--- src/rtl/arcade_input_mapper.sv ---
// Merges PS/2 key events (via a loadable keymap) and joystick words into registered active-low button vectors.
// Optional autofire on button AUTOFIRE_BIT is built only when ARCADE_INPUT_AUTOFIRE_EN is defined.
module arcade_input_mapper #(
   parameter int          NUM_PLAYERS  = 2,
   parameter int          NUM_BUTTONS  = 12,
   parameter int          COIN_BIT     = 8,
   parameter logic [15:0] COIN_MIN     = 16'd50000,
   parameter int          AUTOFIRE_BIT = 4,
   parameter logic [19:0] AUTOFIRE_DIV = 20'd400000,
   localparam int         NUM_ENTRIES  = NUM_PLAYERS * NUM_BUTTONS,
   localparam int         ADDR_W       = (NUM_ENTRIES > 1) ? $clog2(NUM_ENTRIES) : 1
) (
   input  logic                       clk_sys,
   input  logic                       reset_n,
   input  logic [10:0]                ps2_key,
   input  logic [NUM_PLAYERS*16-1:0]  joy_in,
   input  logic                       map_wr,
   input  logic [ADDR_W-1:0]          map_addr,
   input  logic [8:0]                 map_data,
   input  logic                       autofire_on,
   output logic [NUM_ENTRIES-1:0]     btn_n,
   output logic                       busy,
   output logic                       ev_overflow
);

   typedef enum logic {IDLE, SCAN} state_t;

   localparam logic [ADDR_W-1:0] LAST_IDX = ADDR_W'(NUM_ENTRIES - 1);
   // The rising-edge cycle itself counts as the first stretched cycle.
   localparam logic [15:0] COIN_LOAD = (COIN_MIN == 16'd0) ? 16'd0 : COIN_MIN - 16'd1;

   function automatic logic [8:0] default_entry(input int i);
      case (i)
         0:       return 9'h174;
         1:       return 9'h16B;
         2:       return 9'h172;
         3:       return 9'h175;
         4:       return 9'h014;
         5:       return 9'h029;
         default: return 9'h000;
      endcase
   endfunction

   state_t                 state, state_d;
   logic [ADDR_W-1:0]      idx, idx_d;
   logic                   lat_pressed, lat_pressed_d;
   logic [8:0]             lat_code, lat_code_d;
   logic                   pend_valid, pend_valid_d;
   logic                   pend_pressed, pend_pressed_d;
   logic [8:0]             pend_code, pend_code_d;
   logic                   overflow_d;
   logic                   tog_q, primed;
   logic                   key_event;
   logic                   addr_ok;
   logic                   hit;
   logic [8:0]             keymap [NUM_ENTRIES];
   logic [NUM_ENTRIES-1:0] key_state;
   logic [NUM_ENTRIES-1:0] raw, merged;
   logic [15:0]            coin_cnt [NUM_PLAYERS];
   logic [NUM_PLAYERS-1:0] coin_prev;
   logic                   joy_unused;

   assign key_event  = primed && (ps2_key[10] != tog_q);
   assign addr_ok    = ({1'b0, map_addr} < (ADDR_W+1)'(NUM_ENTRIES));
   assign hit        = (keymap[idx] == lat_code) && (keymap[idx] != 9'h000);
   assign busy       = (state == SCAN);
   assign joy_unused = ^joy_in;

   // The toggle register is loaded without compare on the first cycle out of reset.
   always_ff @(posedge clk_sys or negedge reset_n) begin
      if (!reset_n) begin
         tog_q  <= 1'b0;
         primed <= 1'b0;
      end else begin
         tog_q  <= ps2_key[10];
         primed <= 1'b1;
      end
   end

   always_ff @(posedge clk_sys or negedge reset_n) begin
      if (!reset_n) begin
         for (int i = 0; i < NUM_ENTRIES; i++) keymap[i] <= default_entry(i);
      end else if (map_wr && addr_ok) begin
         keymap[map_addr] <= map_data;
      end
   end

   // A keymap write clears that entry's held state, overriding a same-cycle match.
   always_ff @(posedge clk_sys or negedge reset_n) begin
      if (!reset_n) begin
         key_state <= '0;
      end else begin
         if (state == SCAN && hit) key_state[idx] <= lat_pressed;
         if (map_wr && addr_ok)    key_state[map_addr] <= 1'b0;
      end
   end

   always_ff @(posedge clk_sys or negedge reset_n) begin
      if (!reset_n) begin
         state        <= IDLE;
         idx          <= '0;
         lat_pressed  <= 1'b0;
         lat_code     <= '0;
         pend_valid   <= 1'b0;
         pend_pressed <= 1'b0;
         pend_code    <= '0;
         ev_overflow  <= 1'b0;
      end else begin
         state        <= state_d;
         idx          <= idx_d;
         lat_pressed  <= lat_pressed_d;
         lat_code     <= lat_code_d;
         pend_valid   <= pend_valid_d;
         pend_pressed <= pend_pressed_d;
         pend_code    <= pend_code_d;
         ev_overflow  <= overflow_d;
      end
   end

   // On the final entry the pending slot is consumed, so a same-cycle event may refill it.
   always_comb begin
      state_d        = state;
      idx_d          = idx;
      lat_pressed_d  = lat_pressed;
      lat_code_d     = lat_code;
      pend_valid_d   = pend_valid;
      pend_pressed_d = pend_pressed;
      pend_code_d    = pend_code;
      overflow_d     = ev_overflow;
      case (state)
         IDLE: begin
            if (key_event) begin
               state_d       = SCAN;
               idx_d         = '0;
               lat_pressed_d = ps2_key[9];
               lat_code_d    = ps2_key[8:0];
            end
         end
         SCAN: begin
            if (idx == LAST_IDX) begin
               idx_d = '0;
               if (pend_valid) begin
                  lat_pressed_d = pend_pressed;
                  lat_code_d    = pend_code;
                  pend_valid_d  = key_event;
                  if (key_event) begin
                     pend_pressed_d = ps2_key[9];
                     pend_code_d    = ps2_key[8:0];
                  end
               end else if (key_event) begin
                  lat_pressed_d = ps2_key[9];
                  lat_code_d    = ps2_key[8:0];
               end else begin
                  state_d = IDLE;
               end
            end else begin
               idx_d = idx + 1'b1;
               if (key_event) begin
                  if (!pend_valid) begin
                     pend_valid_d   = 1'b1;
                     pend_pressed_d = ps2_key[9];
                     pend_code_d    = ps2_key[8:0];
                  end else begin
                     overflow_d = 1'b1;
                  end
               end
            end
         end
         default: state_d = IDLE;
      endcase
   end

   always_comb begin
      raw = key_state;
      for (int p = 0; p < NUM_PLAYERS; p++)
         for (int b = 0; b < NUM_BUTTONS; b++)
            if (b < 16) raw[p*NUM_BUTTONS+b] = key_state[p*NUM_BUTTONS+b] | joy_in[p*16+b];
   end

   always_ff @(posedge clk_sys or negedge reset_n) begin
      if (!reset_n) begin
         coin_prev <= '0;
         for (int p = 0; p < NUM_PLAYERS; p++) coin_cnt[p] <= '0;
      end else begin
         for (int p = 0; p < NUM_PLAYERS; p++) begin
            coin_prev[p] <= raw[p*NUM_BUTTONS+COIN_BIT];
            if (raw[p*NUM_BUTTONS+COIN_BIT] && !coin_prev[p])
               coin_cnt[p] <= COIN_LOAD;
            else if (coin_cnt[p] != 16'd0)
               coin_cnt[p] <= coin_cnt[p] - 16'd1;
         end
      end
   end

`ifdef ARCADE_INPUT_AUTOFIRE_EN
   logic [19:0] af_cnt;
   logic        af_phase;

   // Phase starts low so the first autofire half-period reads as released.
   always_ff @(posedge clk_sys or negedge reset_n) begin
      if (!reset_n) begin
         af_cnt   <= '0;
         af_phase <= 1'b0;
      end else if (af_cnt >= AUTOFIRE_DIV - 20'd1) begin
         af_cnt   <= '0;
         af_phase <= ~af_phase;
      end else begin
         af_cnt <= af_cnt + 20'd1;
      end
   end
`else
   logic autofire_unused;
   assign autofire_unused = autofire_on;
`endif

   always_comb begin
      merged = raw;
      for (int p = 0; p < NUM_PLAYERS; p++) begin
         merged[p*NUM_BUTTONS+COIN_BIT] = raw[p*NUM_BUTTONS+COIN_BIT] | (coin_cnt[p] != 16'd0);
`ifdef ARCADE_INPUT_AUTOFIRE_EN
         if (autofire_on && raw[p*NUM_BUTTONS+AUTOFIRE_BIT])
            merged[p*NUM_BUTTONS+AUTOFIRE_BIT] = merged[p*NUM_BUTTONS+AUTOFIRE_BIT] & af_phase;
`endif
      end
   end

   always_ff @(posedge clk_sys or negedge reset_n) begin
      if (!reset_n) btn_n <= '1;
      else          btn_n <= ~merged;
   end

endmodule

--- config.mk ---
export PLATFORM = ihp-sg13g2
export DESIGN_NAME = arcade_input_mapper
export DESIGN_NICKNAME = d
export VERILOG_FILES = /design/src/rtl/arcade_input_mapper.sv
export SDC_FILE = /design/constraint.sdc
export NUM_CORES = 1
export LEC_CHECK = 0
export BUFFER_PORTS_ARGS = -buffer_cell sg13g2_buf_2
export CAP_MARGIN = 10
export CORE_MARGIN = 20
export CORE_UTILIZATION = 62
export CTS_BUF_LIST = sg13g2_buf_8 sg13g2_buf_16
export CTS_CLUSTER_SIZE = 5
export DETAILED_ROUTE_END_ITERATION = 7
export PLACE_DENSITY = 0.84
export RECOVER_POWER = 25
export SLEW_MARGIN = 20
export SYNTH_ARGS = -nofsm -noshare
export SYNTH_HDL_FRONTEND = slang
export SYNTH_SLANG_ARGS = --single-unit
--- constraint.sdc ---
create_clock -name clk_sys -period 2.98 [get_ports clk_sys]
set_input_delay 0.298 -clock clk_sys [delete_from_list [all_inputs] [get_ports clk_sys]]
set_output_delay 0.298 -clock clk_sys [all_outputs]
set_load 0.02 [all_outputs]
==> flow_summary.yaml, run 1 <==
critical_path:
  crit_chain: "buf_8, buf_4, buf_2, mux2_1, nand4_1, nand4_1, nor4_2, buf_2, xor2_1, nand3_1, nor4_2, buf_4, buf_1, nand4_1, mux2_1"
  crit_type: "reg2reg"
  required_ps: 3260
  cp-start-kind: "flop"
  max_stage_delay_ps: 290
  crit_top_cell: "nand4_1"
  cp_slowest_cell: "dfrbpq_1"
  endpoint_kind: "flop"
  rr_worst_depth: 15
  crit_arrival_ps: 3050
  cp_max_fo: 8
layout:
  drive_gt1_frac: 0.128
  n_antenna_cell: 0
  fillCellCount: 1579
  area_growth_pct: 18.2
  fin_nets: 1633
synthesis:
  synth_area_per_cell_um2: 21.3
  synth_comb_area_leader: "multiplexers"
  synth-xor-area-share: 0.0117
  synth_nets: 1403
  synthMostInstantiatedCell: "dfrbpq_1"
  syn-cell-area_um2: 28600
  synth_compound_area_frac: 0.0419
  synth_seq_cells: 328
  synth-seq-area-share: 0.562
  netlist.area_leader.share: 0.562
  ys.flop_type: "dfrbpq_1"
  synth.area.top_cells: "dfrbpq_1 (56%), mux2_1 (18%), o21ai_1 (2.3%)"
  synthCells: 1342
  synth_cell_types: 35
  synth_area_leader_cell: "dfrbpq_1"
  synthMuxAreaShare: 0.198
  netlist_top_cells_count: "dfrbpq_1 (328), mux2_1 (285), buf_1 (82), nand2_1 (81), o21ai_1 (74)"
  synth_simple_gate_area_frac: 0.133
  yosysWarnings: 1
floorplanning:
  die_h_um: 255
  core_um2: 45400
  ios: 87
  nWellTaps: 0
  floorplan.initialDensity: 0.629
  fp.dieW_um: 255
  core.rowCount: 56
  die_area_um2: 64900
sta:
  slew-limit-headroom: 0.797
  hold_viol: 0
  period_share: 0.931
  drv_fanout: 1
  rsz0062_at_grt: "false"
  fin_crit_ps: 2770
  max_freq_mhz: 361
  maxSlewViolCount: 0
  skew_ps: 6.83
  finalSetupViolCount: 0
  fin_setup_tns_ps: 0
  final.setup.worst_slack_ps: 207
  tightest_slew_ps: 509
drt:
  drt_iter0_markers: 892
  drc: 0
  dr.pass1.iters: 4
  drt-metal2-wl_um: 30900
  post_drt_wl_per_cell_um: 37.8
  wl_metal4_um: 4460
  routed_wl_um: 59900
  metal3_length_um: 24300
  num_vias: 11500
  drtAntennaViolNets: 0
  via_per_inst: 7.26
pwr:
  leakagePower_nw: 1060
  cellPowerDensity_nw_per_um2: 493
  ir_drop_mv: 5.92
global_route:
  track_usage: 0.120
  grt_start_max_net_pins: 17
  antenna_found_initial: 0
  grt.overflow.total: 0
  grt_pass1_wl_um: 90500
  grt_pass1_vias: 11800
worst_hold_path:
  min_path_type: "in2reg"
  whs_path_depth: 2
placed_design:
  preCtsSetupSlack_ps: 368
  dpl.hpwl_um: 39700
  numPortBuffers: 77
  finalWeightedCongestion: 0.511
clock_tree:
  insertion_delay_ps: 400
  clkTransAtPathRegs_ps: 20
  htreeDepth: 4
  cts_tree: "built"
  numCtsBuffers: 83
  root_buffer: "buf_8"
  clockBufferDepth: 3
  cts.sinks: 328
status:
  violations: "max-fanout violations"
  status: "finished, violations left"
flow_run:
  drv_cap: 0
-- registers in the layout, indices dropped and copies added (netlist names), 2 cells and up --
| register | cells |
|---|---|
| keymap | 216 |
| coin_cnt | 32 |
| btn_n | 24 |
| key_state | 24 |
| lat_code | 9 |
| pend_code | 9 |
| idx | 5 |
| coin_prev | 2 |
-- cells by family after synthesis --
| group | Yosys count |
|---|---|
| DFF | 328 |
| and+or+nand+nor | 413 |
| xor gates and xnor gates | 23 |
| AOI/OAI and AO/OA | 124 |
| other | 1 |
| muxes | 298 |
| buffers and inverters | 155 |
-- timing repair --
item,4_1_cts,5_1_grt
endpoints found under the setup margin,0,3
endpoints found under the hold margin,1,0
gates resized for setup,0,1
setup buffers,0,2
hold buffers,1,0
-- per-stage QoR --
| step | cells | cell area (um^2) | utilization | hold WS, ps | total power [mW] |
|---|---|---|---|---|---|
| after global placement | 1484 | 29400 | 0.647 | 271 | 9.94 |
| after global routing | 1585 | 33800 | 0.744 | 6.19 | 17.1 |
| after floorplan | 1342 | 28600 | - | 260 | 9.45 |
| after detailed placement | 1484 | 29400 | 0.647 | 275 | 10.0 |
| final | 1585 | 33800 | 0.744 | 64.5 | 16.7 |
| after CTS | 1583 | 33800 | 0.744 | 24.3 | 16.6 |
-- critical path: cells and delay by family, from the launching register on --
family                 cells  cell delay (ps)
XOR/XNOR                   1              150
buffers and inverters      6              920
flip-flops                 1              290
multiplexers               2              390
AND/OR/NAND/NOR            6              900
-- where the power goes --
| part | total [mW] | internal (mW) | switching, mW |
|---|---|---|---|
| registers | 7.28 | 6.94 | 0.338 |
| logic | 2.96 | 1.37 | 1.60 |
| clock network | 6.41 | 4.68 | 1.73 |
-- cell type report --
type	instances	area [um^2]	share of cell area
Timing Repair Buffer	261	2110	0.0624
Sequential cell	328	16100	0.476
Clock inverter	1	7.26	0.000215
Tie cell	1	7.26	0.000215
Inverter	39	212	0.00628
Clock buffer	97	4380	0.130
Multi-Input combinational cell	858	11000	0.326
-- path summary, 6_finish.rpt --
kind | from | end | slack (ps)
max in group asynchronous | reset_n | keymap[27] | 1630
setup reg to reg | idx[0] | key_state[4] | 210
hold / removal | joy_in[3] | btn_n[3] | 60
hold reg to reg | ev_overflow | ev_overflow | 280
min in group asynchronous | reset_n | pend_code[3] | 240
setup / recovery | idx[0] | key_state[4] | 210
-- routing by layer --
layer   vias to the layer above  share of wire  GRT usage
Metal3                      582           0.41      0.173
Metal5                        -         0.0042    0.00122
Metal4                       20          0.074     0.0137
Metal2                     5473           0.52      0.311
Metal1                     5427              -          -
-- cells in the final DEF, fill, tap and decap left out, types with 8 or more instances in the layout --
cell and instances:
dfrbpq_1 328, mux2_1 285, buf_1 168, buf_16 96, buf_2 87, nand2_1 81
o21ai_1 74, nor2b_1 68, nand3_1 49, nor2_1 41, inv_1 39, nand4_1 36
and2_1 35, or2_1 32, a22oi_1 22, a21oi_1 19, nand2b_1 14, mux4_1 13
xor2_1 13, nor3_1 10, nor4_1 10, xnor2_1 10, a21o_1 9, or3_1 8
and4_1 8
Power figures use the tool's default switching activity.
==> run 2: changes to the inputs <==
--- a/config.mk
+++ b/config.mk
@@ -9,7 +9,7 @@
 export CAP_MARGIN = 10
 export CORE_MARGIN = 20
 export CORE_UTILIZATION = 62
-export CTS_BUF_LIST = sg13g2_buf_8 sg13g2_buf_16
+export CTS_BUF_LIST = sg13g2_buf_4 sg13g2_buf_8
 export CTS_CLUSTER_SIZE = 5
 export DETAILED_ROUTE_END_ITERATION = 7
 export PLACE_DENSITY = 0.84
==> run 2 against run 1 <==
Net effect:
- the flow still finishes with violations (max-fanout violations)
- clock skew rose by 6.7 ps
- count of clock-buffer cells in the layout did not move
- combinational power fell by 4%
- fmax rose by 2.7%
- cell count fell by 0.19%
- sequential share of layout area rose by 3.2 points
- flip-flop and latch count did not move
- cell area fell by 6.3%
- critical path type unchanged
- critical path depth fell by 3
- worst hold slack improved by 4.8 ps
- critical endpoint is now key_state[8]
- core utilization fell by 4.7 points
==> flow_summary.yaml, run 2 (synthesis gave the netlist of run 1 again) <==
status:
  status: "finished, violations left"
  violations: "max-fanout violations"
drt:
  drtAntennaViolNets: 0
  num_vias: 11000
  dr.pass1.iters: 6
  drc: 0
  post_drt_wl_per_cell_um: 34.2
  drt_iter0_markers: 781
  routed_wl_um: 54100
  via_per_inst: 6.97
critical_path:
  cp_max_fo: 8
  cp-start-kind: "flop"
  crit_arrival_ps: 2910
  required_ps: 3190
  crit_type: "reg2reg"
  endpoint_kind: "flop"
floorplanning:
  die_area_um2: 64900
  core.rowCount: 56
  core_um2: 45400
  die_h_um: 255
  floorplan.initialDensity: 0.629
  ios: 87
  fp.dieW_um: 255
  nWellTaps: 0
layout:
  final_cells: 1582
  largest_registers: "keymap x216, coin_cnt x32"
  top_register: "keymap"
  n_antenna_cell: 0
  final_cell_area_um2: 31700
  mostFrequentLayoutCells: "dfrbpq_1 (328), mux2_1 (285), buf_1 (167), buf_8 (98), buf_2 (86)"
  area_growth_pct: 10.7
  mostFrequentLayoutCell: "dfrbpq_1"
  drive_gt1_frac: 0.127
  fin_nets: 1630
  largest_reg_flops: 216
  fillCellCount: 1867
placed_design:
  finalWeightedCongestion: 0.511
  placed_area_um2: 29400
  dpl.hpwl_um: 39700
  dp_cells: 1484
  numPortBuffers: 77
sta:
  max_freq_mhz: 370
  rsz0062_at_grt: "false"
  whs_ps: 69.3
  drv_fanout: 1
  period_share: 0.906
  maxSlewViolCount: 0
  slew-limit-headroom: 0.806
  hold_viol: 0
  fin_crit_ps: 2700
  skew_ps: 13.5
  finalSetupViolCount: 0
  tightest_slew_ps: 488
  fin_setup_tns_ps: 0
global_route:
  antenna_found_initial: 0
  grt_pass1_wl_um: 83200
  grt_start_max_net_pins: 17
  grt_pass1_vias: 11400
  track_usage: 0.109
  grt.overflow.total: 0
clock_tree:
  clkTransAtPathRegs_ps: 30
  clockBufferDepth: 3
  root_buffer: "buf_8"
  cts.sinks: 328
  htreeDepth: 4
  cts_resized: 0
  ctsHoldBuffers: 0
  postCtsSetupBuffers: 0
  insertion_delay_ps: 340
  numCtsBuffers: 83
  cts_tree: "built"
pwr:
  p_int_mw: 10.7
  power_frac_clock: 0.267
  ir_drop_mv: 5.91
  p_seq_frac: 0.527
  leakagePower_nw: 1110
  power.switching_mw: 3.10
  cellPowerDensity_nw_per_um2: 435
  power.share.switching: 0.225
  comb_power_share: 0.207
worst_hold_path:
  min_path_type: "in2reg"
flow_run:
  drv_cap: 0
run 2: cell count changes in the layout (fill, tap and decap cells not counted):
cell	previous run	this run
buf_2	87	86
nor2b_2	3	2
nor2b_1	68	69
buf_1	168	167
dlygate4sd3_1	1	0
buf_16	96	0
buf_8	2	98
run 2: cell type report:
type	count	area (um^2)	share of cell area
clock inverter	1	7.26	0.000229
sequential	328	16100	0.508
timing repair buffer	258	2070	0.0655
clock buffer	97	2290	0.0723
inverter	39	212	0.00671
multi-input combinational	858	11000	0.347
tie	1	7.26	0.000229
run 2: per-stage QoR:
step	power, mW	utilization	worst slack (ps)
after floorplan	9.45	-	1030
after global placement	9.94	0.647	423
after detailed placement	10.0	0.647	368
after CTS	13.7	0.697	318
after global routing	14.2	0.697	83.7
final	13.8	0.697	281
run 2: metal layers:
| metal | global-route usage | wire [um] | vias to the layer above |
|---|---|---|---|
| Metal2 | 0.278 | 27900 | 5186 |
| Metal3 | 0.165 | 22900 | 419 |
| Metal5 | 0.000636 | 162 | - |
| Metal1 | - | - | 5411 |
| Metal4 | 0.00783 | 3100 | 13 |
run 2: power by group through the flow:
stage / Clock, mW / Combinational [mW] / Sequential, mW
after detailed placement: 0 / 2.76 / 7.28
final: 3.67 / 2.84 / 7.25
after global placement: 0 / 2.70 / 7.25
after global routing: 3.84 / 3.06 / 7.30
after CTS: 3.67 / 2.81 / 7.24
after floorplan: 0 / 2.30 / 7.15
run 2: path summary, 6_finish.rpt:
| kind | startpoint | to | slack, ps | cells past startpoint |
|---|---|---|---|---|
| max | idx[2] | key_state[8] | 280 | 12 |
| min | ps2_key[10] | tog_q | 70 | 1 |
| max reg2reg | idx[2] | key_state[8] | 280 | 12 |
| min reg2reg | ev_overflow | ev_overflow | 280 | 1 |
| max in group asynchronous | reset_n | keymap[137] | 1580 | 5 |
| min in group asynchronous | reset_n | pend_code[3] | 320 | 1 |
run 2: critical path: stages, from the launching register on:
cell and delay [ps]:
dfrbpq_1 280, nor2b_1 460, buf_2 240, nand2_1 200
o21ai_1 230, nor4_2 130, xor2_1 90, nand3_1 110
nor4_2 140, buf_4 160, buf_1 170, nand4_1 200
mux2_1 170
==> run 3: changes to the inputs <==
--- a/config.mk
+++ b/config.mk
@@ -7,7 +7,6 @@
 export LEC_CHECK = 0
 export BUFFER_PORTS_ARGS = -buffer_cell sg13g2_buf_2
 export CAP_MARGIN = 10
-export CORE_MARGIN = 20
 export CORE_UTILIZATION = 62
 export CTS_BUF_LIST = sg13g2_buf_4 sg13g2_buf_8
 export CTS_CLUSTER_SIZE = 5
==> run 3 against run 2 <==
Net effect:
- the run still ends with max-fanout violations unresolved
- count of clock-buffer cells in the layout did not move
- flip-flop and latch count did not move
- highest routed layer unchanged
- core utilization grew 0.16 points
- setup slack improved by 51 ps
- sequential power about the same
- global-route usage increased by 0.30 points
- largest power group unchanged
- non-clock buffer count up 5
- first-iteration DRC count is 15% higher
- register-to-register slack gained 50 ps
- fmax grew 1.9%
- worst hold slack improved by 10 ps
- routed wire length is 2.0% lower
==> flow_summary.yaml, run 3 (synthesis gave the netlist of run 1 again) <==
layout:
  largest_reg_flops: 216
  final_util: 0.699
  fin_nets: 1635
  drive_gt1_frac: 0.122
  area_growth_pct: 10.8
  fillCellCount: 1868
  mostFrequentLayoutCell: "dfrbpq_1"
  largest_registers: "keymap x216, coin_cnt x32"
  mostFrequentLayoutCells: "dfrbpq_1 (328), mux2_1 (285), buf_1 (180), buf_8 (97), nand2_1 (81)"
  top_register: "keymap"
  n_antenna_cell: 0
  ff_latch_area_um2: 16100
  multiInputGateArea_um2: 11000
drt:
  routed_wl_um: 53000
  post_drt_wl_per_cell_um: 33.4
  drc: 0
  num_vias: 11000
  via_per_inst: 6.93
  dr.pass1.iters: 5
  drt_iter0_markers: 899
  drtAntennaViolNets: 0
sta:
  max_freq_mhz: 378
  finalSetupViolCount: 0
  maxSlewViolCount: 0
  final.setup.worst_slack_ps: 332
  skew_ps: 16.5
  hold_viol: 0
  whs_ps: 79.7
  rsz0062_at_grt: "false"
  fin_setup_tns_ps: 0
  drv_fanout: 1
  tightest_slew_ps: 511
  period_share: 0.889
  fin_crit_ps: 2650
  slew-limit-headroom: 0.796
clock_tree:
  clkTransAtPathRegs_ps: 30
  cts_tree: "built"
  root_buffer: "buf_8"
  clockBufferDepth: 3
  insertion_delay_ps: 340
  cts_resized: 0
  postCtsSetupBuffers: 0
  htreeDepth: 4
  ctsHoldBuffers: 0
  numCtsBuffers: 83
  cts.sinks: 328
critical_path:
  endpoint_kind: "flop"
  cp_max_fo: 8
  cp-start-kind: "flop"
  crit_top_cell: "buf_1"
  required_ps: 3190
  cp_slowest_cell: "nor4_2"
  crit_arrival_ps: 2850
  max_stage_delay_ps: 320
  rr_worst_depth: 11
  crit_chain: "buf_4, buf_1, mux4_1, a22oi_1, and4_1, xor2_1, nand3_1, nor4_2, buf_1, nand4_1, mux2_1"
  crit_type: "reg2reg"
floorplanning:
  core.rowCount: 56
  die_h_um: 250
  fp.dieW_um: 250
  floorplan.initialDensity: 0.631
  core_um2: 45300
  die_area_um2: 62400
  ios: 87
  nWellTaps: 0
global_route:
  grt.metal3_usage: 0.174
  antenna_found_initial: 0
  grt.busiest_layer: "Metal2"
  grt_use_metal2: 0.282
  grt_pass1_vias: 11400
  grt_start_max_net_pins: 17
  use_metal4: 0.00390
  track_usage: 0.112
  grt_pass1_wl_um: 82000
  grt.overflow.total: 0
pwr:
  ir_drop_mv: 6.38
  total_power_mw: 13.7
  leakagePower_nw: 1100
  cellPowerDensity_nw_per_um2: 433
status:
  status: "finished, violations left"
  violations: "max-fanout violations"
placed_design:
  preCtsSetupSlack_ps: 343
  numPortBuffers: 77
  dpl.hpwl_um: 39300
  finalWeightedCongestion: 0.475
worst_hold_path:
  whs_path_depth: 1
  min_path_type: "in2reg"
flow_run:
  drv_cap: 0
## run 3: per-stage QoR
stage,cells,instance area (um^2)
after detailed placement,1489,29400
after CTS,1587,31700
after global placement,1489,29400
after global routing,1587,31700
final,1587,31700
after floorplan,1342,28600
## run 3: power by group
| group | internal (mW) | switching, mW | total [mW] |
|---|---|---|---|
| Combinational | 1.33 | 1.48 | 2.81 |
| Clock | 2.38 | 1.29 | 3.67 |
| Sequential | 6.93 | 0.303 | 7.24 |
## run 3: path summary, 6_finish.rpt
path	endpoint	start	slack [ps]
setup / recovery	key_state[5]	idx[1]	330
hold / removal	tog_q	ps2_key[10]	80
setup reg to reg	key_state[5]	idx[1]	330
hold reg to reg	keymap[175]	keymap[175]	280
max in group asynchronous	keymap[131]	reset_n	1640
min in group asynchronous	keymap[199]	reset_n	330
## run 3: final cells by class
type | count | share of cell area
inverter | 39 | 0.00671
timing repair buffer | 263 | 0.0656
multi-input combinational | 858 | 0.347
clock buffer | 97 | 0.0723
clock inverter | 1 | 0.000229
tie | 1 | 0.000229
sequential | 328 | 0.508
## run 3: routing by layer
layer	up-vias	wire length (um)
Metal1	5423	-
Metal2	5229	27800
Metal3	340	22800
Metal4	9	2330
Metal5	-	54
## run 3: critical path: cells and delay by family, from the launching register on
kind | cells | cell delay [ps]
flip-flops | 1 | 300
AND/OR/NAND/NOR | 4 | 860
buffers and inverters | 3 | 600
multiplexers | 2 | 430
AO/OA/AOI/OAI | 1 | 190
XOR/XNOR | 1 | 130
